Note: the PDK is modified. The flow below ran on ASAP7 with modified .lib files, in which the cells' delays, pin capacitances and power were randomly rescaled. The results are therefore not those of the original ASAP7. The other PDK files (.lef, .gds, wire RC) are unchanged.

### config.mk
export PLATFORM = asap7
export DESIGN_NAME = psc_trigger
export DESIGN_NICKNAME = d
export VERILOG_FILES = /design/src/rtl/psc_trigger.sv
export SDC_FILE = /design/constraint.sdc
export NUM_CORES = 1
export LEC_CHECK = 0
export BC_NLDM_LIB_FILES = /design/modified/asap7sc7p5t_AO_RVT_FF_nldm_211120.lib /design/modified/asap7sc7p5t_INVBUF_RVT_FF_nldm_220122.lib /design/modified/asap7sc7p5t_OA_RVT_FF_nldm_211120.lib /design/modified/asap7sc7p5t_SIMPLE_RVT_FF_nldm_211120.lib /design/modified/asap7sc7p5t_SEQ_RVT_FF_nldm_220123.lib
export BUFFER_PORTS_ARGS = -buffer_cell BUFx4_ASAP7_75t_R
export CORE_MARGIN = 2
export CORE_UTILIZATION = 55
export CORNER = BC
export CTS_BUF_LIST = BUFx2_ASAP7_75t_R
export CTS_CLUSTER_SIZE = 20
export DETAILED_ROUTE_END_ITERATION = 8
export PLACE_DENSITY = 0.74
export SLEW_MARGIN = 20
export SYNTH_ARGS = -nofsm -noshare
export SYNTH_HDL_FRONTEND = slang
export SYNTH_SLANG_ARGS = --single-unit
### constraint.sdc
# times in ps, capacitances in fF
create_clock -name clk -period 250 [get_ports clk]
set_clock_uncertainty 20 [all_clocks]
set_input_delay 12.5 -clock clk [delete_from_list [all_inputs] [get_ports clk]]
set_output_delay 12.5 -clock clk [all_outputs]
set_load 0.5 [all_outputs]
### src/rtl/psc_trigger.sv
`timescale 1ns/1ps
// psc_trigger: turns an async active-low EVR trigger into one UART-style frame (start, TRIG_CODE LSB first, stop).
// Define PSC_TRIG_PARITY_EN to insert an even-parity bit before the stop bit.
module psc_trigger #(
  parameter int unsigned CLKS_PER_BIT = 50,
  parameter logic [7:0]  TRIG_CODE    = 8'h20
) (
  input  logic clk,
  input  logic reset,
  input  logic evr_trigger,
  output logic psc_output
);

  typedef enum logic [2:0] {
    IDLE,
    START,
    DATA,
`ifdef PSC_TRIG_PARITY_EN
    PARITY,
`endif
    STOP
  } state_t;

  localparam logic [15:0] LAST_CNT = 16'(CLKS_PER_BIT - 1);
`ifdef PSC_TRIG_PARITY_EN
  localparam logic PARITY_BIT = ^TRIG_CODE;
`endif

  logic        sync1, sync2, hist, edge_q, armed;
  logic [1:0]  vld_pipe;
  state_t      state;
  logic [15:0] cnt;
  logic [2:0]  bit_idx;
  logic        bit_end;

  assign bit_end = (cnt == LAST_CNT);

  always_ff @(posedge clk) begin
    if (reset) begin
      sync1      <= 1'b1;
      sync2      <= 1'b1;
      hist       <= 1'b1;
      vld_pipe   <= '0;
      armed      <= 1'b0;
      edge_q     <= 1'b0;
      state      <= IDLE;
      cnt        <= '0;
      bit_idx    <= '0;
      psc_output <= 1'b1;
    end else begin
      sync1    <= evr_trigger;
      sync2    <= sync1;
      hist     <= sync2;
      vld_pipe <= {vld_pipe[0], 1'b1};
      // Only arm once a real high has been synchronized, so a line held low through reset never fires.
      armed    <= armed | (vld_pipe[1] & sync2);
      edge_q   <= armed & hist & ~sync2;
      cnt      <= bit_end ? '0 : cnt + 16'd1;

      case (state)
        IDLE: begin
          cnt        <= '0;
          bit_idx    <= '0;
          psc_output <= 1'b1;
          if (edge_q) begin
            state      <= START;
            psc_output <= 1'b0;
          end
        end
        START: if (bit_end) begin
          state      <= DATA;
          psc_output <= TRIG_CODE[0];
        end
        DATA: if (bit_end) begin
          if (bit_idx == 3'd7) begin
`ifdef PSC_TRIG_PARITY_EN
            state      <= PARITY;
            psc_output <= PARITY_BIT;
`else
            state      <= STOP;
            psc_output <= 1'b1;
`endif
          end else begin
            bit_idx    <= bit_idx + 3'd1;
            psc_output <= TRIG_CODE[bit_idx + 3'd1];
          end
        end
`ifdef PSC_TRIG_PARITY_EN
        PARITY: if (bit_end) begin
          state      <= STOP;
          psc_output <= 1'b1;
        end
`endif
        STOP: if (bit_end) begin
          state      <= IDLE;
          psc_output <= 1'b1;
        end
        default: begin
          state      <= IDLE;
          psc_output <= 1'b1;
        end
      endcase
    end
  end

endmodule

### asap7_excerpts/config.mk
# From asap7/config.mk (excerpt)
# A value set with ?= is a default, which the design's own settings replace.
export DONT_USE_CELLS          = *x1p*_ASAP7* *xp*_ASAP7*
export DONT_USE_CELLS          += SDF* ICG*
export IO_PLACER_H             ?= M4
export IO_PLACER_V             ?= M5
export PLACE_DENSITY ?= 0.60
export MIN_ROUTING_LAYER       ?= M2
export MIN_CLK_ROUTING_LAYER   ?= M4
export MAX_ROUTING_LAYER       ?= M7
### asap7_excerpts/tech.lef
# From asap7/lef/asap7_tech_1x_201209.lef (excerpt)
LAYER M1
  TYPE ROUTING ;
  DIRECTION VERTICAL ;
  PITCH 0.036 ;
  WIDTH 0.018 ;
END M1
LAYER M2
  TYPE ROUTING ;
  DIRECTION HORIZONTAL ;
  WIDTH 0.018 ;
  PITCH 0.045 0.036 ;
END M2
LAYER M3
  TYPE ROUTING ;
  DIRECTION VERTICAL ;
  PITCH 0.036 ;
  WIDTH 0.018 ;
END M3
LAYER M4
  TYPE ROUTING ;
  DIRECTION HORIZONTAL ;
  PITCH 0.048 ;
  WIDTH 0.024 ;
END M4
LAYER M5
  TYPE ROUTING ;
  DIRECTION VERTICAL ;
  PITCH 0.048 ;
  WIDTH 0.024 ;
END M5
LAYER M6
  TYPE ROUTING ;
  DIRECTION HORIZONTAL ;
  PITCH 0.064 ;
  WIDTH 0.032 ;
END M6
LAYER M7
  TYPE ROUTING ;
  DIRECTION VERTICAL ;
  PITCH 0.064 ;
  WIDTH 0.032 ;
  TYPE ROUTING ;
  DIRECTION VERTICAL ;
END M7
# From asap7/lef/asap7sc7p5t_28_R_1x_220121a.lef (excerpt)
SITE asap7sc7p5t
  CLASS CORE ;
  SIZE 0.054 BY 0.270 ;
END asap7sc7p5t
### asap7_excerpts/setRC.tcl
# From asap7/setRC.tcl (excerpt)
# kohm/um and fF/um, for estimates until the routed wires are extracted.
set_layer_rc -layer M2 -resistance 4.62311E-02 -capacitance 1.84542E-01
set_layer_rc -layer M3 -resistance 3.63251E-02 -capacitance 1.53955E-01
set_layer_rc -layer M4 -resistance 2.03083E-02 -capacitance 1.89434E-01
set_layer_rc -layer M5 -resistance 1.93005E-02 -capacitance 1.71593E-01
set_layer_rc -layer M6 -resistance 1.18619E-02 -capacitance 1.76146E-01
set_layer_rc -layer M7 -resistance 1.25311E-02 -capacitance 1.47030E-01
set_wire_rc -signal -resistance 3.23151E-02 -capacitance 1.73323E-01
set_wire_rc -clock -resistance 5.13971E-02 -capacitance 1.44549E-01
### asap7_excerpts/modified/cells.lib
/* modified .lib: these are not the original PDK's values */
/* An excerpt, not the whole library; the values are the modified ones that the flow read. It holds,
   for a selection of cell families, the type with the most total area after synthesis. Some cells
   of the worst setup path after synthesis are included. Delay tables are given for some arcs of
   that path, cut to the rows and columns near its slews and loads. Further tables are examples,
   with their first few index points only. All files have the units and conditions of the first.
   Everything else is left out. */
/* /design/modified/asap7sc7p5t_AO_RVT_FF_nldm_211120.lib (modified) */
library (asap7sc7p5t_AO_RVT_FF_nldm_211120) {
  delay_model : table_lookup;
  capacitive_load_unit (1,ff);
  leakage_power_unit : "1pW";
  time_unit : "1ps";
  voltage_unit : "1V";
  nom_voltage : 0.77;
  lu_table_template (delay_template_7x7_x1) {
    variable_1 : input_net_transition;
    variable_2 : total_output_net_capacitance;
  }
  cell (AO21x2_ASAP7_75t_R) {
    area : 0.10206;
    pin (Y) {
      direction : output;
      function : "(A1 * A2) + (B)";
      timing () {
        related_pin : "A2";
        timing_sense : positive_unate;
        timing_type : combinational;
        cell_rise (delay_template_7x7_x1) {
          index_1 ("10, 20");
          index_2 ("1.44, 2.88, 5.76");
          values ( \
            "14.7524, 16.9718, 20.869", \
            "17.0683, 19.3113, 23.1907" \
          );
        }
      }
    }
    pin (A1) {
      direction : input;
      capacitance : 0.724973;
    }
    pin (A2) {
      direction : input;
      capacitance : 0.743603;
    }
    pin (B) {
      direction : input;
      capacitance : 0.743899;
    }
  }
  cell (AOI21x1_ASAP7_75t_R) {
    area : 0.11664;
    leakage_power () {
      value : 88.8719;
    }
    pin (Y) {
      direction : output;
      function : "(!A1 * !B) + (!A2 * !B)";
    }
    pin (A1) {
      direction : input;
      capacitance : 1.45055;
    }
    pin (A2) {
      direction : input;
      capacitance : 1.27503;
    }
    pin (B) {
      direction : input;
      capacitance : 1.4527;
    }
  }
}
/* /design/modified/asap7sc7p5t_INVBUF_RVT_FF_nldm_220122.lib (modified) */
library (asap7sc7p5t_INVBUF_RVT_FF_nldm_211120) {
  lu_table_template (delay_template_7x7_x1) {
    variable_1 : input_net_transition;
    variable_2 : total_output_net_capacitance;
  }
  cell (BUFx3_ASAP7_75t_R) {
    area : 0.08748;
    leakage_power () {
      value : 104.372;
    }
    pin (Y) {
      direction : output;
      function : "A";
    }
    pin (A) {
      direction : input;
      capacitance : 0.936243;
    }
  }
  cell (BUFx6f_ASAP7_75t_R) {
    area : 0.1458;
    pin (Y) {
      direction : output;
      function : "A";
      timing () {
        related_pin : "A";
        timing_sense : positive_unate;
        timing_type : combinational;
        cell_rise (delay_template_7x7_x1) {
          index_1 ("10, 20, 40");
          index_2 ("5.76, 11.52");
          values ( \
            "10.834, 13.018", \
            "12.7501, 14.9435", \
            "15.3909, 17.6393" \
          );
        }
      }
    }
    pin (A) {
      direction : input;
      capacitance : 1.79977;
    }
  }
  cell (INVx1_ASAP7_75t_R) {
    area : 0.04374;
    leakage_power () {
      value : 36.204;
    }
    pin (Y) {
      direction : output;
      function : "!A";
      timing () {
        related_pin : "A";
        timing_sense : negative_unate;
        timing_type : combinational;
        cell_rise (delay_template_7x7_x1) {
          index_1 ("5, 10");
          index_2 ("0.72, 1.44, 2.88");
          values ( \
            "2.98587, 4.12121, 6.34439", \
            "3.83558, 5.088, 7.30116" \
          );
        }
      }
    }
    pin (A) {
      direction : input;
      capacitance : 0.704227;
    }
  }
}
/* /design/modified/asap7sc7p5t_OA_RVT_FF_nldm_211120.lib (modified) */
library (asap7sc7p5t_OA_RVT_FF_nldm_211120) {
  lu_table_template (delay_template_7x7_x1) {
    variable_1 : input_net_transition;
    variable_2 : total_output_net_capacitance;
  }
  cell (OA21x2_ASAP7_75t_R) {
    area : 0.10206;
    leakage_power () {
      value : 107.738;
    }
    pin (Y) {
      direction : output;
      function : "(A1 * B) + (A2 * B)";
      timing () {
        related_pin : "A2";
        timing_sense : positive_unate;
        timing_type : combinational;
        cell_rise (delay_template_7x7_x1) {
          index_1 ("10, 20");
          index_2 ("1.44, 2.88, 5.76");
          values ( \
            "10.7852, 12.4355, 15.2735", \
            "12.5572, 14.2033, 17.0425" \
          );
        }
      }
    }
    pin (A1) {
      direction : input;
      capacitance : 0.717294;
    }
    pin (A2) {
      direction : input;
      capacitance : 0.752248;
    }
    pin (B) {
      direction : input;
      capacitance : 0.738132;
    }
  }
}
/* /design/modified/asap7sc7p5t_SIMPLE_RVT_FF_nldm_211120.lib (modified) */
library (asap7sc7p5t_SIMPLE_RVT_FF_nldm_250407) {
  lu_table_template (delay_template_7x7) {
    variable_1 : input_net_transition;
    variable_2 : total_output_net_capacitance;
  }
  power_lut_template (power_template_7x7) {
    variable_1 : input_transition_time;
    variable_2 : total_output_net_capacitance;
  }
  cell (AND3x1_ASAP7_75t_R) {
    area : 0.08748;
    cell_leakage_power : 50.941;
    leakage_power () {
      value : 50.941;
    }
    pin (Y) {
      direction : output;
      function : "(A * B * C)";
      internal_power () {
        related_pin : "C";
        rise_power (power_template_7x7) {
          index_1 ("5, 10, 20");
          index_2 ("0.72, 1.44, 2.88");
          values ( \
            "0.307806, 0.316165, 0.326252", \
            "0.29873, 0.306999, 0.317117", \
            "0.290309, 0.295718, 0.304732" \
          );
        }
      }
    }
    pin (A) {
      direction : input;
      capacitance : 0.823186;
    }
    pin (B) {
      direction : input;
      capacitance : 0.771683;
    }
    pin (C) {
      direction : input;
      capacitance : 0.813225;
    }
  }
  cell (AND5x1_ASAP7_75t_R) {
    area : 0.11664;
    pin (Y) {
      direction : output;
      function : "(A * B * C * D * E)";
      timing () {
        related_pin : "D";
        timing_sense : positive_unate;
        timing_type : combinational;
        cell_rise (delay_template_7x7) {
          index_1 ("10, 20, 40");
          index_2 ("5.76, 11.52");
          values ( \
            "43.6827, 59.6158", \
            "45.0067, 60.9195", \
            "47.126, 63.0928" \
          );
        }
      }
      timing () {
        related_pin : "E";
        timing_sense : positive_unate;
        timing_type : combinational;
        cell_rise (delay_template_7x7) {
          index_1 ("5, 10, 20");
          index_2 ("5.76, 11.52");
          values ( \
            "43.2578, 59.1709", \
            "43.8972, 59.8088", \
            "44.9093, 60.8201" \
          );
        }
      }
    }
    pin (A) {
      direction : input;
      capacitance : 0.712884;
    }
    pin (B) {
      direction : input;
      capacitance : 0.656509;
    }
    pin (C) {
      direction : input;
      capacitance : 0.654729;
    }
    pin (D) {
      direction : input;
      capacitance : 0.654323;
    }
    pin (E) {
      direction : input;
      capacitance : 0.70611;
    }
  }
  cell (NAND2x1_ASAP7_75t_R) {
    area : 0.08748;
    cell_leakage_power : 73.753;
    leakage_power () {
      value : 73.753;
    }
    pin (Y) {
      direction : output;
      function : "(!A) + (!B)";
      timing () {
        related_pin : "A";
        timing_sense : negative_unate;
        timing_type : combinational;
        cell_rise (delay_template_7x7) {
          index_1 ("5, 10, 20");
          index_2 ("0.72, 1.44");
          values ( \
            "6.9019, 8.68391", \
            "8.36064, 10.1533", \
            "10.9419, 13.0749" \
          );
        }
      }
      internal_power () {
        related_pin : "B";
        rise_power (power_template_7x7) {
          index_1 ("5, 10");
          index_2 ("0.72, 1.44, 2.88");
          values ( \
            "0.31338, 0.342626, 0.369385", \
            "0.285821, 0.311195, 0.340708" \
          );
        }
      }
    }
    pin (A) {
      direction : input;
      capacitance : 0.938713;
    }
    pin (B) {
      direction : input;
      capacitance : 0.940078;
    }
  }
  cell (NOR2x1_ASAP7_75t_R) {
    area : 0.08748;
    cell_leakage_power : 47.7078;
    leakage_power () {
      value : 47.7078;
    }
    pin (Y) {
      direction : output;
      function : "(!A * !B)";
      timing () {
        related_pin : "A";
        timing_sense : negative_unate;
        timing_type : combinational;
        cell_rise (delay_template_7x7) {
          index_1 ("5, 10");
          index_2 ("0.72, 1.44");
          values ( \
            "5.97205, 7.63477", \
            "7.04476, 8.76055" \
          );
        }
      }
    }
    pin (A) {
      direction : input;
      capacitance : 1.05676;
    }
    pin (B) {
      direction : input;
      capacitance : 1.07106;
    }
  }
  cell (OR3x1_ASAP7_75t_R) {
    area : 0.08748;
    cell_leakage_power : 50.2366;
    leakage_power () {
      value : 50.2366;
    }
    pin (Y) {
      direction : output;
      function : "(A) + (B) + (C)";
      timing () {
        related_pin : "A";
        timing_sense : positive_unate;
        timing_type : combinational;
        cell_rise (delay_template_7x7) {
          index_1 ("5, 10");
          index_2 ("0.72, 1.44");
          values ( \
            "6.29088, 7.60164", \
            "7.17709, 8.4895" \
          );
        }
      }
    }
    pin (A) {
      direction : input;
      capacitance : 0.882488;
    }
    pin (B) {
      direction : input;
      capacitance : 0.827802;
    }
    pin (C) {
      direction : input;
      capacitance : 0.872462;
    }
  }
  cell (XOR2x2_ASAP7_75t_R) {
    area : 0.16038;
    cell_leakage_power : 107.25;
    leakage_power () {
      value : 107.25;
    }
    pin (Y) {
      direction : output;
      function : "(A * !B) + (!A * B)";
      timing () {
        related_pin : "A";
        timing_sense : non_unate;
        timing_type : combinational;
        cell_rise (delay_template_7x7) {
          index_1 ("5, 10, 20");
          index_2 ("1.44, 2.88, 5.76");
          values ( \
            "15.7255, 17.4855, 20.4814", \
            "16.7244, 18.4872, 21.4825", \
            "18.4616, 20.2259, 23.2231" \
          );
        }
      }
    }
    pin (A) {
      direction : input;
      capacitance : 1.07549;
    }
    pin (B) {
      direction : input;
      capacitance : 1.16828;
    }
  }
}
/* /design/modified/asap7sc7p5t_SEQ_RVT_FF_nldm_220123.lib (modified) */
library (asap7sc7p5t_SEQ_RVT_FF_nldm_220123) {
  lu_table_template (delay_template_7x7) {
    variable_1 : input_net_transition;
    variable_2 : total_output_net_capacitance;
  }
  power_lut_template (passive_power_template_7x1) {
    variable_1 : input_transition_time;
  }
  cell (DFFHQNx1_ASAP7_75t_R) {
    area : 0.2916;
    leakage_power () {
      value : 126.586;
    }
    pin (QN) {
      direction : output;
      function : "IQN";
      timing () {
        related_pin : "CLK";
        timing_sense : non_unate;
        timing_type : rising_edge;
        cell_rise (delay_template_7x7) {
          index_1 ("5, 10");
          index_2 ("5.76, 11.52");
          values ( \
            "29.4402, 38.5364", \
            "30.3293, 39.433" \
          );
        }
      }
    }
    pin (CLK) {
      direction : input;
      capacitance : 0.694273;
      internal_power () {
        when : "(!D * !QN)";
        fall_power (passive_power_template_7x1) {
          index_1 ("5, 10, 20");
          values ( \
            "0.854027, 0.847134, 0.840998" \
          );
        }
      }
    }
    pin (D) {
      direction : input;
      capacitance : 0.826395;
    }
    ff (IQN,IQNN) {
      clocked_on : "CLK";
      next_state : "!D";
    }
  }
}
(results with the modified .lib)
; ---- The excerpt's cells in the synthesized netlist
[synth_cells_by_type]
columns = lib_cell, count, area_um2
row1 = DFFHQNx1, 29, 8.456
row2 = AND3x1, 14, 1.225
row3 = NAND2x1, 12, 1.050
row4 = OA21x2, 7, 0.714
row5 = XOR2x2, 4, 0.642
row6 = NOR2x1, 6, 0.525
row7 = OR3x1, 6, 0.525
row8 = AND5x1, 3, 0.350
row9 = AOI21x1, 3, 0.350
row10 = INVx1, 7, 0.306
row11 = BUFx3, 2, 0.175
row12 = BUFx6f, 1, 0.146
row13 = AO21x2, 1, 0.102
row14 = other types (10), 28, 2.931
row15 = total, 123, 17.496

; ---- Worst setup path after synthesis, arc by arc
; Ideal clock, no wire load.
[synth_launch]
path_type = register to register
launch_clock_arrival_ps = 0.0
[synth_path_arcs]
columns = lib_cell, pins, edge_in_out, input_transition_ps, fanout, load_cap_fF, arc_delay_ps
row1 = DFFHQNx1, CLK to QN, rise to rise, 0.0, 6, 5.88, 28.7
row2 = AND4x1, D to Y, rise to rise, 24.3, 1, 0.71, 23.4
row3 = AND5x1, E to Y, rise to rise, 10.4, 1, 0.74, 30.1
row4 = AO21x2, A2 to Y, rise to rise, 12.5, 3, 3.58, 18.5
row5 = BUFx6f, A to Y, rise to rise, 13.1, 10, 11.13, 13.5
row6 = AND5x1, D to Y, rise to rise, 11.0, 1, 0.75, 30.0
row7 = OA21x2, A2 to Y, rise to rise, 12.7, 1, 0.83, 10.6
[synth_path_end]
arrival_ps = 154.7
t_required_ps = 221.5
setup_slack_ps = 66.8

(results with the modified .lib)
==> qor.txt <==
Mapped Nets -> 126
fillers -> 180
Detail Route Antenna Nets -> 0
total CTS buffers -> 5
setup TNS -> 0 ps
post_cts resized -> 0
pre-CTS WS -> 58.6 ps
Unique masters post-synth -> 23
capture point of the worst reg-to-reg path -> cnt[1]$_SDFF_PP0_
Crit Path Class -> flip-flop to flip-flop
#FFs+latches synth -> 29
Worst R2R Setup Slack -> 57 ps
Mapped Area -> 17.5 sq um
vias in the first global route -> 1033
Slew Limit Fails -> 0
min setup slack post-route -> 57.1 ps
post-synthesis sequential area ratio -> 48.3%
min-delay src -> evr_trigger
die area -> 92.9 sq um
postcts setup bufs -> 0
Port Buf Inserts -> 3
CP startpoint kind -> flip-flop
Total Wirelength -> 246 um
cts hold-fix bufs -> 8
pin count of the biggest net entering global routing -> 17
Pleak -> 9.97 nW
vias -> 1087
unrepaired setup endpoints after global routing -> no
Worst Hold Class -> input port to flip-flop
htree depth -> 2
leading cell type in the layout, fill and taps excluded -> DFFHQNx1
worst r2r path cells -> 5
clk buf depth -> 2
crit path max fanout -> 16
Congestion Overflow GR -> 0
CTS tree -> built
crit end category -> flip-flop
Peak VDD IR -> 9.24 mV
worst-skew pair later-pin latency -> 30 ps
PwrDens -> 17100 nW/um^2
syn avg cell area -> 0.142 sq um
hold depth -> 5
relative slew slack -> 73.8%
commonest cells after routing, fill and taps aside -> DFFHQNx1 (29), AND3x1 (14), BUFx2 (13), NAND2x1 (12)
gpl congestion -> 0.497
cells after synthesis -> 123
Worst EP arrival -> 202 ps
Initial Util -> 58.3%
final antenna diode count -> 0
TritonRoute pass-1 iters -> 2
layout cell share with drive strength beyond 1 -> 30.7%
M2 wire length -> 100 um
fin nets -> 142
min Tclk post-route -> 193 ps
drt via density -> 6.04
first-pass GRT wire length -> 435 um
max-cap violations -> 0
Least-Margin Pin Slew -> 83.9 ps
Min-Delay Endpoint -> sync1$_SDFF_PP1_
total track usage -> 3.70%
clk sinks -> 29
initial DRC count -> 5
remaining routing DRC violations -> 0
Pwr Total -> 0.341 mW
Routed M3 length -> 123 um
Clk pin slew, worst setup/hold paths -> 21 ps
Ports -> 4
Root Buffer -> BUFx2
row cnt -> 20
Die Height -> 9.64 um
final setup vio count -> 0
Die X -> 9.64 um
core area -> 30.0 sq um
Final Hold Viols -> 0
Worst EP required -> 259 ps
Ys Warns -> 1
status -> complete, no violations
dpl hpwl -> 173 um
Fmax -> 5180 MHz
final worst path period share -> 77.2%
P&R area growth vs syn -> 13.9%
WL per Instance -> 1.37 um
reg2reg start -> cnt[7]$_SDFF_PP0_
M4 wire length -> 14 um
## power by group
group	switching [mW]	leakage (nW)	total [mW]	internal, mW
Sequential	0.00126	3.88	0.206	0.205
Clock	0.0840	0.373	0.124	0.0402
Combinational	0.00481	5.71	0.0105	0.00569
## stage by stage
stage                     hold slack, ps  cells  area [sq um]  util [%]
after global routing              0.0532    180          19.9      66.4
final                               2.12    180          19.9      66.4
after CTS                           1.30    180          19.9      66.4
after floorplan                    -4.02    123          17.5         -
after global placement            -0.900    164          18.7      62.4
after detailed placement          -0.348    164          18.7      62.4
## Yosys cell counts
master	instances	share of area (%)
DFFHQNx1	29	48
AND3x1	14	7.0
NAND2x1	12	6.0
INVx1	7	1.8
OA21x2	7	4.1
AND2x2	6	3.0
NOR2x1	6	3.0
OR3x1	6	3.0
OR4x1	5	2.9
OAI21x1	4	2.7
OR2x2	4	2.0
XOR2x2	4	3.7
AND4x1	3	1.8
AND5x1	3	2.0
AOI21x1	3	2.0
BUFx3	2	1.0
OR5x1	2	1.3
AO21x1	1	0.50
AO21x2	1	0.58
AOI211x1	1	1.0
BUFx6f	1	0.83
NAND3x1	1	0.92
OA211x2	1	0.67
## critical path, stage by stage, from the launching register on
cell	delay, ps
DFFHQNx1	33
AND4x1	24
AND5x1	30
AO21x2	16
NOR2x1	34
AND2x2	31
## cell type report
cell class	count	area (sq um)	area share, %
multi-input cells	84	8.41	42.2
inverters	7	0.306	1.54
well taps	40	1.17	5.85
clock buffers	5	0.365	1.83
clock inverters	3	0.248	1.24
flip-flops and latches	29	8.46	42.4
repair buffers	12	0.977	4.90
## state kept, by name (all words and copies together) (netlist names)
| name | count |
|---|---|
| psc_output | 1 |
| edge_q | 1 |
| sync2 | 1 |
| cnt | 16 |
| state | 2 |
| sync1 | 1 |
| armed | 1 |
| hist | 1 |
| vld_pipe | 2 |
| bit_idx | 3 |
## cell families (layout without fill, tap and decap cells)
family	count (synthesis)	count (layout)	synth area share, %
AOI/OAI and AO/OA	18	18	11.5
xor gates and xnor gates	4	4	3.67
buffers and inverters	10	27	3.58
DFF	29	29	48.3
and+or+nand+nor	62	62	32.9
## worst max-delay path by stage
| stage | slack, ps | from | endpoint |
|---|---|---|---|
| final | 57 | cnt[7]$_SDFF_PP0_ | cnt[1]$_SDFF_PP0_ |
| after global routing | 56 | cnt[7]$_SDFF_PP0_ | cnt[1]$_SDFF_PP0_ |
| after detailed placement | 59 | cnt[7]$_SDFF_PP0_ | cnt[1]$_SDFF_PP0_ |
| after floorplan | 67 | cnt[7]$_SDFF_PP0_ | bit_idx[0]$_SDFFE_PP0P_ |
| after global placement | 60 | cnt[7]$_SDFF_PP0_ | cnt[1]$_SDFF_PP0_ |
| after CTS | 60 | cnt[7]$_SDFF_PP0_ | cnt[1]$_SDFF_PP0_ |
## metal layers
metal | up-vias | track usage (%) | share of wire, %
M1 | 462 | - | -
M2 | 587 | 7.17 | 41
M3 | 29 | 7.33 | 50
M4 | 9 | 2.15 | 5.7
M5 | 0 | 1.45 | 2.8
M6 | 0 | 0 | 0
M7 | - | 0 | 0
No activity file was read; power rests on OpenSTA's default activity.
